Note: the PDK is modified. The flow below ran on IHP SG13G2 with a modified .lib file, in which the cells' delays, pin capacitances and power were randomly rescaled. The results are therefore not those of the original IHP SG13G2. The other PDK files (.lef, .gds, wire RC) are unchanged.

==> src/rtl/alu_arbiter.sv <==
// Round-robin arbiter sharing one combinational ALU between two requesters.
// Each op runs IDLE -> EXEC -> RESP; the result returns over a valid/ready handshake.
module alu_arbiter #(
    parameter int N     = 32,
    parameter int CNT_W = 16
) (
    input  logic             clk,
    input  logic             rst,
    input  logic [1:0]       req_valid,
    output logic [1:0]       req_ready,
    input  logic [4:0]       req_ctrl0,
    input  logic [N-1:0]     req_a0,
    input  logic [N-1:0]     req_b0,
    input  logic [4:0]       req_ctrl1,
    input  logic [N-1:0]     req_a1,
    input  logic [N-1:0]     req_b1,
    output logic [1:0]       rsp_valid,
    input  logic [1:0]       rsp_ready,
    output logic [N-1:0]     rsp_data,
    output logic             rsp_err,
    output logic [4:0]       alu_ctrl,
    output logic [N-1:0]     src_A,
    output logic [N-1:0]     src_B,
    input  logic [N-1:0]     alu_result,
    output logic             busy,
    output logic [CNT_W-1:0] op_count
);

    typedef enum logic [1:0] {
        IDLE = 2'd0,
        EXEC = 2'd1,
        RESP = 2'd2
    } state_t;

    state_t           state_q, state_d;
    logic             last_grant_q, last_grant_d;
    logic             owner_q, owner_d;
    logic [4:0]       ctrl_q, ctrl_d;
    logic [N-1:0]     a_q, a_d;
    logic [N-1:0]     b_q, b_d;
    logic [N-1:0]     rsp_data_q, rsp_data_d;
    logic             rsp_err_q, rsp_err_d;
    logic [CNT_W-1:0] op_count_q, op_count_d;
    logic             grant;
    logic             ctrl_ok;

    function automatic logic ctrl_supported(input logic [4:0] c);
        case (c)
            5'd1, 5'd2, 5'd3, 5'd4, 5'd9, 5'd10, 5'd11, 5'd12,
            5'd17, 5'd19, 5'd25, 5'd27, 5'd28, 5'd29, 5'd30: return 1'b1;
            default:                                          return 1'b0;
        endcase
    endfunction

    always_comb begin
        state_d      = state_q;
        last_grant_d = last_grant_q;
        owner_d      = owner_q;
        ctrl_d       = ctrl_q;
        a_d          = a_q;
        b_d          = b_q;
        rsp_data_d   = rsp_data_q;
        rsp_err_d    = rsp_err_q;
        op_count_d   = op_count_q;
        req_ready    = '0;
        rsp_valid    = '0;
        ctrl_ok      = ctrl_supported(ctrl_q);
        // On a tie the requester not served last wins; otherwise the lone requester.
        grant        = (&req_valid) ? ~last_grant_q : req_valid[1];

        case (state_q)
            IDLE: begin
                if (|req_valid) begin
                    req_ready[grant] = 1'b1;
                    owner_d          = grant;
                    ctrl_d           = grant ? req_ctrl1 : req_ctrl0;
                    a_d              = grant ? req_a1    : req_a0;
                    b_d              = grant ? req_b1    : req_b0;
                    state_d          = EXEC;
                end
            end
            EXEC: begin
                rsp_data_d = ctrl_ok ? alu_result : '0;
                rsp_err_d  = ~ctrl_ok;
                state_d    = RESP;
            end
            RESP: begin
                rsp_valid[owner_q] = 1'b1;
                if (rsp_ready[owner_q]) begin
                    last_grant_d = owner_q;
                    op_count_d   = op_count_q + CNT_W'(1);
                    state_d      = IDLE;
                end
            end
            default: state_d = IDLE;
        endcase
    end

    always_ff @(posedge clk) begin
        if (rst) begin
            state_q      <= IDLE;
            last_grant_q <= 1'b1;
            owner_q      <= 1'b0;
            ctrl_q       <= '0;
            a_q          <= '0;
            b_q          <= '0;
            rsp_data_q   <= '0;
            rsp_err_q    <= 1'b0;
            op_count_q   <= '0;
        end else begin
            state_q      <= state_d;
            last_grant_q <= last_grant_d;
            owner_q      <= owner_d;
            ctrl_q       <= ctrl_d;
            a_q          <= a_d;
            b_q          <= b_d;
            rsp_data_q   <= rsp_data_d;
            rsp_err_q    <= rsp_err_d;
            op_count_q   <= op_count_d;
        end
    end

    assign busy     = (state_q != IDLE);
    assign alu_ctrl = busy ? ctrl_q : '0;
    assign src_A    = busy ? a_q    : '0;
    assign src_B    = busy ? b_q    : '0;
    assign rsp_data = rsp_data_q;
    assign rsp_err  = (state_q == RESP) & rsp_err_q;
    assign op_count = op_count_q;

endmodule

==> config.mk <==
export PLATFORM = ihp-sg13g2
export DESIGN_NAME = alu_arbiter
export DESIGN_NICKNAME = d
export VERILOG_FILES = /design/src/rtl/alu_arbiter.sv
export SDC_FILE = /design/constraint.sdc
export NUM_CORES = 1
export LEC_CHECK = 0
export ABC_AREA = 1
export BUFFER_PORTS_ARGS = -buffer_cell sg13g2_buf_2
export CORE_ASPECT_RATIO = 2
export CORE_MARGIN = 20
export CORE_UTILIZATION = 54
export DETAILED_ROUTE_END_ITERATION = 7
export HOLD_SLACK_MARGIN = 0.08
export LIB_FILES = /design/modified/sg13g2_stdcell_typ_1p20V_25C.lib
export PLACE_DENSITY = 0.91
export REMOVE_ABC_BUFFERS = 1
export SYNTH_ARGS = -nofsm -noshare
export SYNTH_HDL_FRONTEND = slang
export SYNTH_SLANG_ARGS = --single-unit
==> constraint.sdc <==
create_clock -name clk -period 5 [get_ports clk]
set_input_delay 0.5 -clock clk [delete_from_list [all_inputs] [get_ports clk]]
set_output_delay 0.5 -clock clk [all_outputs]
set_load 0.01 [all_outputs]
==> ihp-sg13g2_excerpts/config.mk <==
# Excerpt of ihp-sg13g2/config.mk
# The design's config.mk overrides what is set with ?=.
export DONT_USE_CELLS += \
sg13g2_lgcp_1 \
sg13g2_sighold \
sg13g2_slgcp_1 \
sg13g2_dfrbp_2
export MIN_ROUTING_LAYER    ?= Metal2
export MAX_ROUTING_LAYER    ?= Metal5
==> ihp-sg13g2_excerpts/tech.lef <==
# Excerpt of ihp-sg13g2/lef/sg13g2_tech.lef
LAYER Metal1
  TYPE ROUTING ;
  DIRECTION HORIZONTAL ;
  PITCH 0.42 ;
  WIDTH 0.16 ;
END Metal1
LAYER Metal2
  TYPE ROUTING ;
  DIRECTION VERTICAL ;
  PITCH 0.48 ;
  WIDTH 0.20 ;
END Metal2
LAYER Metal3
  TYPE ROUTING ;
  DIRECTION HORIZONTAL ;
  PITCH 0.42 ;
  WIDTH 0.20 ;
END Metal3
LAYER Metal4
  TYPE ROUTING ;
  DIRECTION VERTICAL ;
  PITCH 0.48 ;
  WIDTH 0.20 ;
END Metal4
LAYER Metal5
  TYPE ROUTING ;
  DIRECTION HORIZONTAL ;
  PITCH 0.42 ;
  WIDTH 0.20 ;
END Metal5
# Excerpt of ihp-sg13g2/lef/sg13g2_stdcell.lef
SITE CoreSite
  CLASS CORE ;
  SIZE 0.48 BY 3.78 ;
END CoreSite
==> ihp-sg13g2_excerpts/setRC.tcl <==
# Excerpt of ihp-sg13g2/setRC.tcl
# kohm/um and pF/um, for estimates until the routed wires are extracted.
set_layer_rc -layer Metal2 -resistance 2.53519E-03 -capacitance 1.69121E-04
set_layer_rc -layer Metal3 -resistance 1.54329E-03 -capacitance 1.82832E-04
set_layer_rc -layer Metal4 -resistance 6.31424E-04 -capacitance 1.66454E-04
set_layer_rc -layer Metal5 -resistance 6.84051E-04 -capacitance 8.57431E-05
set_wire_rc -signal -resistance 2.07259E-03 -capacitance 1.73072E-04
set_wire_rc -clock -resistance 2.48603E-03 -capacitance 1.44812E-04
==> ihp-sg13g2_excerpts/modified/cells.lib <==
/* modified .lib (not the original values) */
/* An excerpt, not the whole library; the values are the modified ones that the flow read. Cells:
   for some kinds of gate, the type with the most instances after synthesis of run 1. Some cells of
   the worst setup path after synthesis of run 1 are included. Some of that path's arcs have their
   delay table, with only the index points near the path's slews and loads. Further tables are
   examples, with their first few index points only. Everything else is left out. */
/* /design/modified/sg13g2_stdcell_typ_1p20V_25C.lib (modified) */
library (sg13g2_stdcell_typ_1p20V_25C) {
  delay_model : table_lookup;
  capacitive_load_unit (1,pf);
  leakage_power_unit : "1pW";
  time_unit : "1ns";
  voltage_unit : "1V";
  nom_voltage : 1.2;
  power_lut_template (POWER_7x7ds1) {
    variable_1 : input_transition_time;
    variable_2 : total_output_net_capacitance;
  }
  lu_table_template (TIMING_DELAY_7x7ds1) {
    variable_1 : input_net_transition;
    variable_2 : total_output_net_capacitance;
  }
  power_lut_template (passive_POWER_7x1ds1) {
    variable_1 : input_transition_time;
  }
  cell (sg13g2_a22oi_1) {
    area : 10.8486;
    cell_leakage_power : 193.022;
    pin (Y) {
      direction : "output";
      function : "!((A1*A2)+(B1*B2))";
      max_capacitance : 0.3;
      timing () {
        related_pin : "A1";
        timing_sense : negative_unate;
        timing_type : combinational;
        cell_rise (TIMING_DELAY_7x7ds1) {
          index_1 ("0.0186, 0.0966");
          index_2 ("0.001, 0.0234");
          values ( \
            "0.0719201, 0.246782", \
            "0.109097, 0.291078" \
          );
        }
      }
    }
    pin (A1) {
      direction : "input";
      capacitance : 0.00338293;
    }
    pin (A2) {
      direction : "input";
      capacitance : 0.0033743;
    }
    pin (B1) {
      direction : "input";
      capacitance : 0.00331128;
    }
    pin (B2) {
      direction : "input";
      capacitance : 0.00328678;
    }
  }
  cell (sg13g2_and3_1) {
    area : 12.7008;
    cell_leakage_power : 305.057;
    pin (X) {
      direction : "output";
      function : "(A*B*C)";
      max_capacitance : 0.3;
      timing () {
        related_pin : "A";
        timing_sense : positive_unate;
        timing_type : combinational;
        cell_rise (TIMING_DELAY_7x7ds1) {
          index_1 ("0.0186, 0.0966, 0.174");
          index_2 ("0.001, 0.0234, 0.039");
          values ( \
            "0.115972, 0.213505, 0.270218", \
            "0.156993, 0.255185, 0.312269", \
            "0.186855, 0.287028, 0.34414" \
          );
        }
      }
    }
    pin (A) {
      direction : "input";
      capacitance : 0.00258643;
    }
    pin (B) {
      direction : "input";
      capacitance : 0.0025647;
    }
    pin (C) {
      direction : "input";
      capacitance : 0.00257293;
    }
  }
  cell (sg13g2_buf_1) {
    area : 7.2576;
    cell_leakage_power : 197.467;
    pin (X) {
      direction : "output";
      function : "A";
      max_capacitance : 0.3;
      timing () {
        related_pin : "A";
        timing_sense : positive_unate;
        timing_type : combinational;
        cell_rise (TIMING_DELAY_7x7ds1) {
          index_1 ("0.0186, 0.0966, 0.174");
          index_2 ("0.001, 0.0234");
          values ( \
            "0.0447308, 0.103784", \
            "0.0746769, 0.134305", \
            "0.0934092, 0.153701" \
          );
        }
      }
    }
    pin (A) {
      direction : "input";
      capacitance : 0.00255763;
    }
  }
  cell (sg13g2_dfrbpq_1) {
    area : 48.9888;
    cell_leakage_power : 816.826;
    pin (Q) {
      direction : "output";
      function : "IQ";
      max_capacitance : 0.3;
      timing () {
        related_pin : "CLK";
        timing_sense : non_unate;
        timing_type : rising_edge;
        cell_rise (TIMING_DELAY_7x7ds1) {
          index_1 ("0.0186, 0.0966");
          index_2 ("0.001, 0.0234");
          values ( \
            "0.179759, 0.254789", \
            "0.222965, 0.298657" \
          );
        }
      }
    }
    pin (CLK) {
      direction : "input";
      capacitance : 0.00354519;
      internal_power () {
        rise_power (passive_POWER_7x1ds1) {
          index_1 ("0.0186, 0.0966");
          values ( \
            "0.00883744, 0.0085284" \
          );
        }
      }
    }
    pin (D) {
      direction : "input";
      capacitance : 0.00181711;
    }
    pin (RESET_B) {
      direction : "input";
      capacitance : 0.00651092;
    }
    ff (IQ,IQN) {
      clear : "RESET_B'";
      clocked_on : "CLK";
      next_state : "D";
    }
  }
  cell (sg13g2_inv_1) {
    area : 5.4432;
    cell_leakage_power : 104.585;
    pin (Y) {
      direction : "output";
      function : "!(A)";
      max_capacitance : 0.3;
      timing () {
        related_pin : "A";
        timing_sense : negative_unate;
        timing_type : combinational;
        cell_rise (TIMING_DELAY_7x7ds1) {
          index_1 ("0.0186, 0.0966, 0.174");
          index_2 ("0.001, 0.0234");
          values ( \
            "0.0246776, 0.101876", \
            "0.0478001, 0.152855", \
            "0.0593512, 0.193236" \
          );
        }
      }
      internal_power () {
        related_pin : "A";
        rise_power (POWER_7x7ds1) {
          index_1 ("0.0186, 0.0966");
          index_2 ("0.001, 0.0234");
          values ( \
            "0.00107804, 0.0013863", \
            "0.00107772, 0.0012147" \
          );
        }
      }
    }
    pin (A) {
      direction : "input";
      capacitance : 0.00324022;
    }
  }
  cell (sg13g2_nand2_1) {
    area : 7.2576;
    cell_leakage_power : 102.369;
    pin (Y) {
      direction : "output";
      function : "!(A*B)";
      max_capacitance : 0.3;
      timing () {
        related_pin : "B";
        timing_sense : negative_unate;
        timing_type : combinational;
        cell_fall (TIMING_DELAY_7x7ds1) {
          index_1 ("0.0186, 0.0966");
          index_2 ("0.001, 0.0234");
          values ( \
            "0.0354115, 0.129457", \
            "0.0602913, 0.166711" \
          );
        }
      }
      internal_power () {
        related_pin : "B";
        rise_power (POWER_7x7ds1) {
          index_1 ("0.0186, 0.0966");
          index_2 ("0.001, 0.0234");
          values ( \
            "0.00172634, 0.00185691", \
            "0.00159133, 0.00173643" \
          );
        }
      }
    }
    pin (A) {
      direction : "input";
      capacitance : 0.00285707;
    }
    pin (B) {
      direction : "input";
      capacitance : 0.00294834;
    }
  }
  cell (sg13g2_nand2_2) {
    area : 10.8864;
    pin (Y) {
      direction : "output";
      function : "!(A*B)";
      max_capacitance : 0.6;
      timing () {
        related_pin : "A";
        timing_sense : negative_unate;
        timing_type : combinational;
        cell_fall (TIMING_DELAY_7x7ds1) {
          index_1 ("0.0186, 0.0966");
          index_2 ("0.001, 0.0468, 0.078");
          values ( \
            "0.0280366, 0.129772, 0.196935", \
            "0.0491508, 0.171584, 0.239563" \
          );
        }
      }
    }
    pin (A) {
      direction : "input";
      capacitance : 0.0055357;
    }
    pin (B) {
      direction : "input";
      capacitance : 0.005656;
    }
  }
  cell (sg13g2_nand3_1) {
    area : 9.072;
    pin (Y) {
      direction : "output";
      function : "!(A*B*C)";
      max_capacitance : 0.3;
      timing () {
        related_pin : "A";
        timing_sense : negative_unate;
        timing_type : combinational;
        cell_fall (TIMING_DELAY_7x7ds1) {
          index_1 ("0.0966, 0.174");
          index_2 ("0.001, 0.0234, 0.039");
          values ( \
            "0.0701148, 0.219252, 0.313781", \
            "0.0864895, 0.254852, 0.351252" \
          );
        }
      }
    }
    pin (A) {
      direction : "input";
      capacitance : 0.00285097;
    }
    pin (B) {
      direction : "input";
      capacitance : 0.0029794;
    }
    pin (C) {
      direction : "input";
      capacitance : 0.00294938;
    }
  }
  cell (sg13g2_nor2_2) {
    area : 10.8864;
    pin (Y) {
      direction : "output";
      function : "!(A+B)";
      max_capacitance : 0.3;
      timing () {
        related_pin : "B";
        timing_sense : negative_unate;
        timing_type : combinational;
        cell_rise (TIMING_DELAY_7x7ds1) {
          index_1 ("0.0186, 0.0966, 0.174");
          index_2 ("0.001, 0.0234, 0.039");
          values ( \
            "0.0382049, 0.12216, 0.178319", \
            "0.0634494, 0.163888, 0.221308", \
            "0.0764396, 0.198784, 0.261283" \
          );
        }
      }
    }
    pin (A) {
      direction : "input";
      capacitance : 0.00673185;
    }
    pin (B) {
      direction : "input";
      capacitance : 0.00650101;
    }
  }
  cell (sg13g2_nor2b_1) {
    area : 9.072;
    cell_leakage_power : 195.387;
    pin (Y) {
      direction : "output";
      function : "!(A+!B_N)";
      max_capacitance : 0.3;
    }
    pin (A) {
      direction : "input";
      capacitance : 0.00339124;
    }
    pin (B_N) {
      direction : "input";
      capacitance : 0.00262848;
    }
  }
  cell (sg13g2_nor2b_2) {
    area : 12.7008;
    pin (Y) {
      direction : "output";
      function : "!(A+!B_N)";
      max_capacitance : 0.6;
      timing () {
        related_pin : "A";
        timing_sense : negative_unate;
        timing_type : combinational;
        cell_rise (TIMING_DELAY_7x7ds1) {
          index_1 ("0.0186, 0.0966, 0.174, 0.3294");
          index_2 ("0.001, 0.0468, 0.078");
          values ( \
            "0.0377879, 0.205309, 0.316223", \
            "0.0631055, 0.248759, 0.359845", \
            "0.0758949, 0.290061, 0.402732", \
            "0.0936662, 0.361207, 0.485645" \
          );
        }
      }
      timing () {
        related_pin : "B_N";
        timing_sense : positive_unate;
        timing_type : combinational;
        cell_rise (TIMING_DELAY_7x7ds1) {
          index_1 ("0.0186, 0.0966");
          index_2 ("0.001, 0.0468");
          values ( \
            "0.0966255, 0.263198", \
            "0.143398, 0.310116" \
          );
        }
      }
    }
    pin (A) {
      direction : "input";
      capacitance : 0.00657911;
    }
    pin (B_N) {
      direction : "input";
      capacitance : 0.00310935;
    }
  }
  cell (sg13g2_o21ai_1) {
    area : 9.072;
    cell_leakage_power : 257.079;
    pin (Y) {
      direction : "output";
      function : "!((A1+A2)*B1)";
      max_capacitance : 0.3;
      timing () {
        related_pin : "A1";
        timing_sense : negative_unate;
        timing_type : combinational;
        cell_rise (TIMING_DELAY_7x7ds1) {
          index_1 ("0.0186, 0.0966");
          index_2 ("0.001, 0.0234");
          values ( \
            "0.0848887, 0.284006", \
            "0.121092, 0.325161" \
          );
        }
      }
    }
    pin (A1) {
      direction : "input";
      capacitance : 0.00323669;
    }
    pin (A2) {
      direction : "input";
      capacitance : 0.00320698;
    }
    pin (B1) {
      direction : "input";
      capacitance : 0.00308124;
    }
  }
  cell (sg13g2_tiehi) {
    area : 7.2576;
    cell_leakage_power : 133.552;
    pin (L_HI) {
      direction : "output";
      function : "1";
    }
  }
}
Results with the modified .lib:
---- Yosys cells after proc, flatten, opt, wreduce, memory -nomap -nowiden ----
Memory sizes are Yosys's and may differ from the RTL's. A register that Yosys moved wholly into a read port is not among the register bits.
Index checks and enable logic that the tools add are counted.
storage, ports and cells
  register bits ........................... 122
  latch bits .............................. 0
  bits in writable memories ............... 0
  bits in read-only memories .............. 32
  input port bits ......................... 176
  output and inout port bits .............. 123
  logic and storage cells ................. 53
  memories kept ........................... 1
operators by class
  $add $sub $neg .......................... 1
  $mul .................................... 0
  div/mod/pow operators ................... 0
  magnitude comparators ................... 4
  equal/unequal tests ..................... 4
  shift-type cells ........................ 0
  mux-type cells .......................... 22
  bitwise operators ....................... 3
  reductions and logical operators ........ 9
memories
  name              depth  bits a word  rd ports  clocked after Yosys merged registers in  wr ports  RTL line  source
  (name not given)  32     1            1         1                                        0         48        case (c)
operator list
  kind                                                                  count
  32-bit 2-to-1 mux                                                     5
  5-bit 2-to-1 mux                                                      4
  16-bit by 1-bit adder with 16-bit output, second input constant       1
  2-bit 2-to-1 mux                                                      5
  2-bit AND reduction                                                   4
  2-bit case mux with 3 select lines                                    1
  1-bit 2-to-1 mux                                                      5
  1-bit by 2-bit < comparator with 1-bit output, second input constant  2
  2-bit inequality test, second input constant                          2
  1-bit demux with 1-bit select                                         2
  2-bit by 1-bit == test with 1-bit output, second input constant       1
  2-bit == test, second input constant                                  1
  1-bit greater-or-equal comparator, second input constant              2
  1-bit logical AND                                                     2
  2-bit zero test                                                       1
  1-bit inverter                                                        2
  2-bit nonzero test                                                    1
  2-bit OR reduction                                                    1
  1-bit AND                                                             1

---- Depth between registers and ports, before layout ----
Gate-level depths: netlist of run 1.
  word-level depth ........................ 8
  depth in mapped cells ................... 12
  mapped depth without buffers ............ 12

---- Worst setup path before layout of run 1 ----
OpenSTA, ideal clock, no wires.
  path kind ............................... input port to flip-flop
  start ................................... in rsp_ready[1]
  end ..................................... reg op_count_q[15], in the netlist op_count[15]
  setup time .............................. 0.141 ns
  arrival ................................. 1.664 ns
  required time ........................... 4.859 ns
  slack ................................... 3.195 ns
  stages on the path ...................... 11
  path buffers ............................ 0
  path through ............................ nand2_1 nand2_1 nand2_2 nor2_2 nand4_1 nor2b_2 nand4_1 nor2b_2 nand3_1 nand2_1 nor2b_2
between the ends
  longest elaborated chain between the ends .. 3
ends and longest elaborated chain
  what                                                  RTL line  source
  from (decl)                                           18        input logic [1:0] rsp_ready,
  1-bit 2-to-1 mux (not written as such) (2 in series)  89        if (rsp_ready[owner_q]) begin
  2-bit AND reduction (no line)                         --
  to (signal assigned)                                  119       op_count_q <= op_count_d;
  to (decl)                                             43        logic [CNT_W-1:0] op_count_q, op_count_d;
Every way passes these cells. The select of a mux whose other input is x is not followed.
A chain may end at the register's enable or synchronous reset.

---- Worst setup path in the final report of run 1 ----
  start ................................... reg state_q[0]
  end ..................................... out src_A[6]
between the ends
  longest elaborated chain between the ends .. 2
ends and longest elaborated chain
  what                    RTL line  source
  from (decl)             35        state_t state_q, state_d;
  from (signal assigned)  111       state_q <= state_d;
  2-bit nonzero test      123       assign busy = (state_q != IDLE);
  32-bit 2-to-1 mux       125       assign src_A = busy ? a_q : '0;
  to (decl)               22        output logic [N-1:0] src_A,
Every way passes these cells.

---- The excerpt's cells in the synthesized netlist of run 1 ----
instances and area
  library cell                  count  total area (sq um)
  nand2_1                       268    1945.0
  inv_1                         159    865.5
  dfrbpq_1                      123    6025.6
  nand3_1                       89     807.4
  buf_1                         54     391.9
  nor2b_1                       50     453.6
  a22oi_1                       32     347.2
  o21ai_1                       23     208.7
  nor2b_2                       3      38.1
  nor2_2                        2      21.8
  and3_1                        1      12.7
  nand2_2                       1      10.9
  tiehi                         1      7.3
  types not in the excerpt (7)  94     831.0
  total                         900    11966.6

---- Slew, load and delay along the worst setup path after synthesis of run 1 ----
OpenSTA, ideal clock, no wires.
start of the path
  path kind ............................... input port to flip-flop
  arrival at the input port ............... 0.5000 ns
arcs
  library cell  arc       edge in and out  slew at the input (ns)  load capacitance (pF)  cell delay (ns)
  nand2_1       B -> Y    rise -> fall     0.0000                  0.0028                 0.0369
  nand2_1       B -> Y    fall -> rise     0.0418                  0.0091                 0.0597
  nand2_2       A -> Y    rise -> fall     0.0545                  0.0123                 0.0653
  nor2_2        B -> Y    fall -> rise     0.0564                  0.0126                 0.0983
  nand4_1       A -> Y    rise -> fall     0.0972                  0.0118                 0.1749
  nor2b_2       A -> Y    fall -> rise     0.1714                  0.0127                 0.1301
  nand4_1       A -> Y    rise -> fall     0.1144                  0.0125                 0.1866
  nor2b_2       A -> Y    fall -> rise     0.1807                  0.0149                 0.1422
  nand3_1       A -> Y    rise -> fall     0.1257                  0.0056                 0.1086
  nand2_1       A -> Y    fall -> rise     0.0883                  0.0032                 0.0500
  nor2b_2       B_N -> Y  rise -> rise     0.0381                  0.0018                 0.1112
at the end point
  arrival ................................. 1.6638 ns
  required time ........................... 4.8588 ns
  slack ................................... 3.1950 ns

Results with the modified .lib:
==> run_results.csv, run 1 <==
group,metric,value,unit
drt,wire_per_inst,24.6,um
synth,syn_area_per_cell,13.3,um2
cts,cts-root-buf,"buf_8",
global_route,grt_usage,12.9,%
synth,synth_cell_type_count,20,
cells_and_area,drive_gt1_share,25.4,%
sta,fmax,0.398,GHz
global_route,antenna_found_initial,0,
critical_path,crit_path_start_kind,"flop",
power_and_ir_drop,p_leak,745,nW
floorplan,taps,0,
cells_and_area,fin_cells,1395,
floorplan,dieArea,36400,um2
floorplan,num_rows,54,
floorplan,die_w,145,um
cells_and_area,nets,1568,
floorplan,initial_utilization,56.0,%
sta,min_period_over_period,50.2,%
placed_design,placed_cell_area,15700,um2
synth,ys_warn_count,1,
sta,slew_headroom,82.4,%
floorplan,num_io_pins,299,
status,violations,"max-fanout violations",
sta,holdWs,354,ps
sta,setup-violations-final,0,
critical_path,required,4500,ps
placed_design,globalplace.congestion,0.652,
cts,clk_path_buf_depth,3,
cts,cts_made_buffers,49,
synth,yosys.area.top_type_share,50.4,%
cts,clock_latency,340,ps
global_route,grt_start_max_net_pins,17,
synth,ys_ff_latch,123,
synth,syn_inst,900,
critical_path,critPathArrivalTime,2010,ps
drt,remaining_drc_errors,0,
drt,dr_total_vias,7218,
cells_and_area,flow.area_growth_from_synthesis,44.1,%
min_path,hold_path_class,"in -> reg",
sta,tightest_slew,441,ps
floorplan,core_area,21400,um2
drt,drt_iter0_drc,529,
floorplan,die_h,251,um
cts,cts-resized-gates,0,
cts,clkSlewWorstSetupHoldPaths,20,ps
cells_and_area,final-seq-area,6030,um2
power_and_ir_drop,ir_drop,0.00256,V
cts,clock-sinks,123,
cts,htree_levels,5,
cells_and_area,final_common_cell,"buf_2",
placed_design,portBuffers,298,
cells_and_area,multi_input_area,4670,um2
global_route,grt_remaining_overflow,0,
sta,period_needed,2510,ps
cts,cts_hold_buf,0,
synth,synth_area,12000,um2
sta,fanout_violations,1,
drt,via_per_inst,5.17,
sta,maxSlewViolCount,0,
cells_and_area,mostFrequentLayoutCells,"298 x buf_2, 268 x nand2_1, 164 x inv_1, 123 x dfrbpq_1, 123 x tiehi",
synth,yosysSeqAreaShare,50.4,%
placed_design,dp_hpwl,26300,um
sta,rsz0062_at_grt,"false",
sta,fin_setup_tns,0,ps
global_route,grt_pass1_vias,6948,
cells_and_area,diodes,0,
sta,final_hold_viol_count,0,
cts,cts_setup_buffers,0,
drt,wirelength,34300,um
cells_and_area,design_area,17200,um2
sta,fin_skew,9.71,ps
placed_design,post-place-cells,1341,
power_and_ir_drop,powerDensity,153,nW/um2
status,status,"finished with violations",
drt,drt_first_pass_iters,4,
synth,synth.area.top_cells,"dfrbpq_1 50%, nand2_1 16%, inv_1 7.2%",
critical_path,crit_type,"reg -> out",
synth,yosysTopAreaCell,"dfrbpq_1",
critical_path,cp_max_fo,8,
drt,ant_nets,0,
job,maxCapViolCount,0,
cells_and_area,utilization,80.7,%
critical_path,cp-end-kind,"output pin",
cts,cts_tree,"done",
cells_and_area,fillers,865,
global_route,grt_pass1_wl,51600,um
-- layout make-up --
class | instances | share of cell area, %
clock buffers | 49 | 8.72
clock inverters | 5 | 0.158
inverters | 160 | 5.08
multi-input cells | 562 | 27.1
flip-flops and latches | 123 | 35.0
tie cells | 123 | 5.18
repair buffers | 373 | 18.8
-- critical path, stage by stage, from the launching register on --
cell and delay [ps]:
dfrbpq_1 240, nor2_1 190, buf_1 200, buf_1 150
buf_1 190, buf_1 180, buf_1 160, buf_1 190
nor2b_1 90, buf_2 90
-- kinds of logic after synthesis --
logic type             share of synthesized area [%]
AO/OA/AOI/OAI                                   5.96
AND/OR/NAND/NOR                                 33.0
buffers and inverters                           10.6
flip-flops                                      50.4
other                                         0.0606
-- registers in the layout (all words and copies together) (netlist names) --
signal	cells
ctrl_ok	1
owner_q	1
b_q	32
rsp_data	32
ctrl_q	5
last_grant_q	1
state_q	2
a_q	32
rsp_err_q	1
op_count	16
-- power by group --
group          switching, mW  internal (mW)  total, mW
Combinational          0.214          0.116      0.330
Clock                  0.437          0.713       1.15
Sequential            0.0228           1.14       1.16
Total                  0.674           1.97       2.64
-- final timing paths --
| check | from | to | slack [ps] | depth (start not counted) |
|---|---|---|---|---|
| max reg2reg | state_q[0] | a_q[8] | 2630 | 12 |
| max | state_q[0] | src_A[6] | 2490 | 9 |
| min reg2reg | op_count[11] | op_count[11] | 370 | 2 |
| min | rst | op_count[8] | 350 | 2 |
-- metrics by stage --
| step | power [mW] | setup slack, ps |
|---|---|---|
| floorplan | 1.36 | -1950 |
| global placement | 1.47 | 2790 |
| detailed placement | 1.48 | 2690 |
| CTS | 2.64 | 2480 |
| global route | 2.74 | 2310 |
| finish | 2.64 | 2490 |
-- synth_stat cells --
cell type  instances
tiehi              1
inv_4              1
a21oi_1            9
dfrbpq_1         123
nor2b_1           50
buf_1             54
nor2_1            30
nand2_1          268
inv_1            159
nand2b_1          39
and3_1             1
nand2_2            1
a21o_1             6
nand3_1           89
o21ai_1           23
nor2_2             2
nor3_1             4
nand4_1            5
a22oi_1           32
nor2b_2            3
-- per-layer routing --
metal   share of wire [%]  wire, um  track usage, %  vias up
Metal1                  -         -               -     3714
Metal2                 51     17400            33.8     3199
Metal3                 44     15200            19.3      299
Metal4                5.0      1710           0.464        6
Metal5               0.17        60               0        -
No activity file was read; power rests on OpenSTA's default activity.
==> inputs of run 2 (changes only) <==
Settings changed: CORE_UTILIZATION 54 to 45, PLACE_DENSITY 0.91 to 0.81.
Clock period 5 ns to 2.2 ns, I/O delays scaled along.
Results with the modified .lib:
==> run 2 against run 1 <==
Against the previous run: the run still ends with max-fanout violations unresolved; critical path depth down 2; flip-flop and latch count unchanged; clock power up 130%; hold slack worse by 250 ps; global-route usage down 2.8 points; total power up 130%; die area up 15%; critical path type unchanged; critical endpoint is now src_B[17]; largest power group unchanged.
==> run_results.csv, run 2 (synthesis gave the netlist of run 1 again) <==
group,metric,value,unit
status,status,"finished with violations",
status,violations,"max-fanout violations",
sta,tightest_slew,529,ps
drt,wl_metal4,638,um
drt,remaining_drc_errors,0,
drt,dr_wl_metal3,14900,um
critical_path,cp_max_fo,8,
sta,min_period_over_period,87.6,%
critical_path,r2r_end,"op_count[15]",
critical_path,critPathArrivalTime,1710,ps
critical_path,cp-end-kind,"output pin",
global_route,grt_start_max_net_pins,17,
sta,rsz0062_at_grt,"false",
power_and_ir_drop,power.share.clock,43.6,%
sta,final_hold_viol_count,0,
floorplan,core_area,26000,um2
power_and_ir_drop,ir_drop,0.0116,V
critical_path,critical-path-top-delay-family,"buffers and inverters",
min_path,hold_path_class,"in -> reg",
floorplan,taps,0,
cells_and_area,final_common_cell,"buf_2",
drt,wirelength,31300,um
power_and_ir_drop,p_int,4.47,mW
critical_path,slowest_stage,"dfrbpq_1",
power_and_ir_drop,combPwrFrac,12.2,%
sta,setup-violations-final,0,
placed_design,post-place-cells,1347,
drt,ant_nets,0,
min_path,worstHoldPathCells,3,
floorplan,die_h,271,um
critical_path,crit_buf_inv,5,
sta,fin_skew,2.88,ps
min_path,hp-start,"rsp_ready[1]",
power_and_ir_drop,powerDensity,344,nW/um2
drt,drt_first_pass_iters,4,
cts,clkSlewWorstSetupHoldPaths,20,ps
critical_path,timing.reg2reg.setup_slack,360,ps
global_route,grt_pass1_vias,6757,
critical_path,path_cells,"nor2_2 -> buf_1 -> buf_1 -> buf_1 -> buf_1 -> nor2_1 -> buf_2",
sta,fmax,0.519,GHz
drt,dr_total_vias,6673,
placed_design,globalplace.congestion,0.605,
critical_path,crit_type,"reg -> out",
cts,cts_setup_buffers,0,
global_route,grt_pass1_wl,47400,um
job,maxCapViolCount,0,
cts,clk_path_buf_depth,3,
critical_path,r2r-start,"state_q[1]",
sta,maxSlewViolCount,0,
sta,slew_headroom,78.9,%
power_and_ir_drop,totalPowerFinal,5.96,mW
critical_path,slowest_delay,240,ps
cts,htree_levels,5,
power_and_ir_drop,p_switching,1.49,mW
cells_and_area,mostFrequentLayoutCells,"301 x buf_2, 268 x nand2_1, 164 x inv_1, 123 x dfrbpq_1, 123 x tiehi",
cts,cts-root-buf,"buf_8",
power_and_ir_drop,p_leak,1330,nW
global_route,antenna_found_initial,0,
cells_and_area,fin_cells,1402,
drt,metal2Wirelength,15800,um
drt,via_per_inst,4.76,
floorplan,num_io_pins,299,
sta,period_needed,1930,ps
sta,fanout_violations,1,
power_and_ir_drop,seqPwrFrac,44.1,%
critical_path,cpMostUsedCell,"buf_1",
power_and_ir_drop,switching_share,24.9,%
cells_and_area,flow.area_growth_from_synthesis,44.7,%
critical_path,cp-startpoint,"state_q[1]",
cts,cts_made_buffers,49,
global_route,grt_usage,10.1,%
cts,clock-sinks,123,
cells_and_area,utilization,66.6,%
floorplan,dieArea,42000,um2
drt,drt_iter0_drc,255,
sta,holdWs,105,ps
floorplan,num_rows,60,
cells_and_area,nets,1575,
critical_path,crit_path_start_kind,"flop",
floorplan,initial_utilization,46.0,%
cells_and_area,drive_gt1_share,25.6,%
cts,cts_tree,"done",
sta,finalWorstSetupSlack,274,ps
critical_path,required,1980,ps
drt,wire_per_inst,22.4,um
critical_path,r2r_cells,11,
cells_and_area,diodes,0,
placed_design,dp_hpwl,25700,um
floorplan,die_w,155,um
placed_design,portBuffers,298,
placed_design,preCtsSetupSlack,371,ps
min_path,holdPathEnd,"last_grant_q",
cts,clock_latency,340,ps
global_route,grt_remaining_overflow,0,
run 2: cell count changes in the layout (fill, tap and decap cells not counted):
| cell | change |
|---|---|
| buf_1 | +2 |
| buf_2 | +3 |
| buf_4 | +1 |
| dlygate4sd3_1 | +1 |
| nor2_1 | -1 |
| nor2_2 | +1 |
run 2: worst reg2reg max path, stage by stage (launching register included):
cell	delay, ps
dfrbpq_1	260
inv_4	60
nor2_2	110
nand2_2	110
nor2_2	120
nand4_1	200
nor2b_2	160
nand4_1	220
nor2b_2	160
nand3_1	130
nand2_1	60
nor2b_2	120
run 2: metrics by stage:
stage | setup TNS (ps) | cell area, um2
global placement | 0 | 15800
CTS | 0 | 17300
global route | 0 | 17300
finish | 0 | 17300
detailed placement | 0 | 15800
floorplan | -346670 | 12500
run 2: power by group through the flow:
| stage | clock network (mW) | logic, mW | registers [mW] |
|---|---|---|---|
| after floorplan | 0 | 0.445 | 2.64 |
| after global placement | 0 | 0.707 | 2.64 |
| final | 2.60 | 0.729 | 2.63 |
| after detailed placement | 0 | 0.718 | 2.65 |
| after CTS | 2.64 | 0.729 | 2.63 |
| after global routing | 2.75 | 0.828 | 2.64 |
run 2: final cells by class:
class	instances	area [um2]
tie	123	893
timing repair buffer	380	3320
inverter	160	876
clock buffer	49	1500
multi-input combinational	562	4670
sequential	123	6030
fill	1400	8700
clock inverter	5	27.2
run 2: how the worst max path moves through the flow:
stage               depth (start not counted)           end  slack, ps
global placement                           11  op_count[15]        490
floorplan                                   7        a_q[0]      -4750
detailed placement                         11  op_count[15]        370
finish                                      7     src_B[17]        270
global route                                5  req_ready[1]         90
CTS                                         7      src_B[4]        160
run 2: per-layer routing:
metal	track usage (%)	part of all wire [%]
Metal3	16.6	48
Metal2	24.7	50
Metal4	0.0218	2.0
Metal5	0	0.0032
run 2: timing repair:
item,4_1_cts,5_1_grt
endpoints found under the setup margin,0,1
hold endpoints to repair,4,0
hold buffers,1,0
gates resized for setup,0,1
==> inputs of run 3 (changes only) <==
Settings changed: ABC_AREA 1 to default, CORE_UTILIZATION 45 to 44.
Results with the modified .lib:
==> run 3 against run 2 <==
Against the previous run: the flow still finishes with violations (max-fanout violations); area after synthesis shrank 6.1%; count of clock-buffer cells in the layout is the same; clock power is essentially flat; flip-flop and latch count is the same; cell area shrank 3.6%; die area shrank 3.2%; synthesized cell count shrank 23%; largest cell class unchanged; global-route usage grew 0.087 points.
==> run_results.csv, run 3 <==
group,metric,value,unit
sta,fanout_violations,1,
global_route,grt_pass1_wl,46000,um
floorplan,taps,0,
sta,rsz0062_at_grt,"false",
global_route,grt_pass1_vias,6313,
job,maxCapViolCount,0,
synth,synth.area.top_cells,"dfrbpq_1 54%, a21oi_1 7.0%, and2_1 6.1%",
cts,htree_levels,5,
power_and_ir_drop,powerDensity,358,nW/um2
synth,ys_warn_count,1,
cells_and_area,flow.area_growth_from_synthesis,48.6,%
cells_and_area,final_common_cell,"buf_2",
synth,synthMostInstantiatedCell,"dfrbpq_1",
global_route,grt_start_max_net_pins,17,
drt,wire_per_inst,25.9,um
synth,synth_flop_cell,"dfrbpq_1",
sta,period_needed,1880,ps
floorplan,die_w,153,um
sta,maxSlewViolCount,0,
sta,fin_setup_tns,0,ps
sta,final_hold_viol_count,0,
drt,drt_first_pass_iters,5,
drt,wirelength,31100,um
cells_and_area,drive_gt1_share,29.6,%
cts,clkSlewWorstSetupHoldPaths,20,ps
critical_path,crit_type,"reg -> out",
critical_path,cp-end-kind,"output pin",
cts,clock-sinks,123,
cells_and_area,diodes,0,
synth,ys_ff_latch,123,
critical_path,crit_path_start_kind,"flop",
floorplan,initial_utilization,44.7,%
global_route,grt_usage,10.2,%
floorplan,core_area,25200,um2
floorplan,dieArea,40700,um2
drt,dr_total_vias,6302,
drt,remaining_drc_errors,0,
cells_and_area,utilization,66.4,%
floorplan,num_rows,59,
cts,cts_setup_buffers,0,
synth,yosysSeqAreaShare,53.6,%
global_route,grt_remaining_overflow,0,
sta,setup-violations-final,0,
global_route,antenna_found_initial,0,
cts,clk_path_buf_depth,3,
placed_design,dp_hpwl,25000,um
power_and_ir_drop,p_leak,1320,nW
cts,cts_made_buffers,49,
cts,cts-root-buf,"buf_8",
placed_design,globalplace.congestion,0.610,
sta,tightest_slew,440,ps
synth,ys_top_cells_by_count,"123 x dfrbpq_1, 87 x a21oi_1, 85 x nand2_1, 78 x nor2_1, 75 x and2_1",
sta,min_period_over_period,85.4,%
synth,syn_area_per_cell,16.2,um2
cells_and_area,nets,1374,
sta,fin_skew,5.35,ps
drt,wl_metal4,822,um
min_path,hold_path_class,"in -> reg",
sta,fmax,0.532,GHz
drt,metal2Wirelength,16600,um
cts,cts_tree,"done",
synth,syn_inst,695,
drt,dr_wl_metal3,13700,um
sta,slew_headroom,82.5,%
drt,ant_nets,0,
drt,via_per_inst,5.25,
cells_and_area,mostFrequentLayoutCells,"302 x buf_2, 123 x dfrbpq_1, 123 x tiehi, 87 x a21oi_1, 85 x nand2_1",
synth,synth_cell_type_count,26,
synth,synth_area,11200,um2
critical_path,required,1980,ps
critical_path,critPathArrivalTime,1660,ps
critical_path,cp_max_fo,8,
drt,drt_iter0_drc,295,
placed_design,portBuffers,298,
synth,yosys.area.top_type_share,53.6,%
floorplan,die_h,266,um
cts,clock_latency,340,ps
synth,yosysTopAreaCell,"dfrbpq_1",
floorplan,num_io_pins,299,
power_and_ir_drop,ir_drop,0.0242,V
status,violations,"max-fanout violations",
status,status,"finished with violations",
==> run 3: changes by cell type after synthesis, moves of 43 or more <==
cell / delta
inv_1: -149
nand2_1: -183
nor2_1: +48
nand3_1: -51
and2_1: +75
nor2b_1: -43
a21oi_1: +78
==> run 3: where the power goes <==
group          internal (mW)  switching [mW]
registers               2.59          0.0605
logic                  0.274           0.433
clock network           1.62            1.00
==> run 3: path summary, 6_finish.rpt <==
path / startpoint / endpoint / slack [ps] / cells past startpoint
max: state_q[0] / src_A[20] / 320 / 7
min: alu_result[0] / rsp_data[0] / 100 / 3
max reg2reg: owner_q / op_count[14] / 530 / 6
min reg2reg: a_q[27] / a_q[27] / 350 / 2
==> run 3: final cells by class <==
type / count / area, um2
Tie cell: 123 / 893
Sequential cell: 123 / 6030
Inverter: 10 / 54.4
Multi-Input combinational cell: 502 / 4700
Clock buffer: 49 / 1500
Clock inverter: 5 / 27.2
Fill cell: 1291 / 8460
Timing Repair Buffer: 389 / 3490
==> run 3: worst max-delay path: stages (launching register included) <==
cell,delay [ps]
dfrbpq_1,220
nor2_1,170
inv_1,260
buf_1,170
buf_1,140
buf_1,140
and2_1,140
buf_2,80
==> run 3: cell families after synthesis <==
group           after synthesis  synth area share [%]
simple gates                325                  23.9
xor+xnor                     15                  1.94
mux                          26                  4.20
flops                       123                  53.6
buf+inv                      69                  4.47
other cells                   1                0.0646
compound gates              136                  11.8
==> run 3: stage by stage <==
stage                     hold slack, ps  total power [mW]  setup WS [ps]  cells  cell area, um2
after floorplan                      287              3.04          -2630    758           11700
after global placement               336              3.34            494   1135           15000
after detailed placement             343              3.36            448   1135           15000
after CTS                           80.1              6.01            267   1201           16700
after global routing                86.7              6.21            138   1201           16700
final                                101              5.98            321   1201           16700
==> run 3: what timing repair did <==
item | in CTS | in global routing
hold buffers | 12 | 0
endpoints found under the hold margin | 12 | 0
gates resized for setup | 0 | 0
==> run 3: metal layers <==
layer	vias to the layer above	track usage, %	part of all wire [%]
Metal5	-	0	0
Metal4	2	0.228	2.6
Metal3	142	15.5	44
Metal2	2813	26.5	53
Metal1	3345	-	-
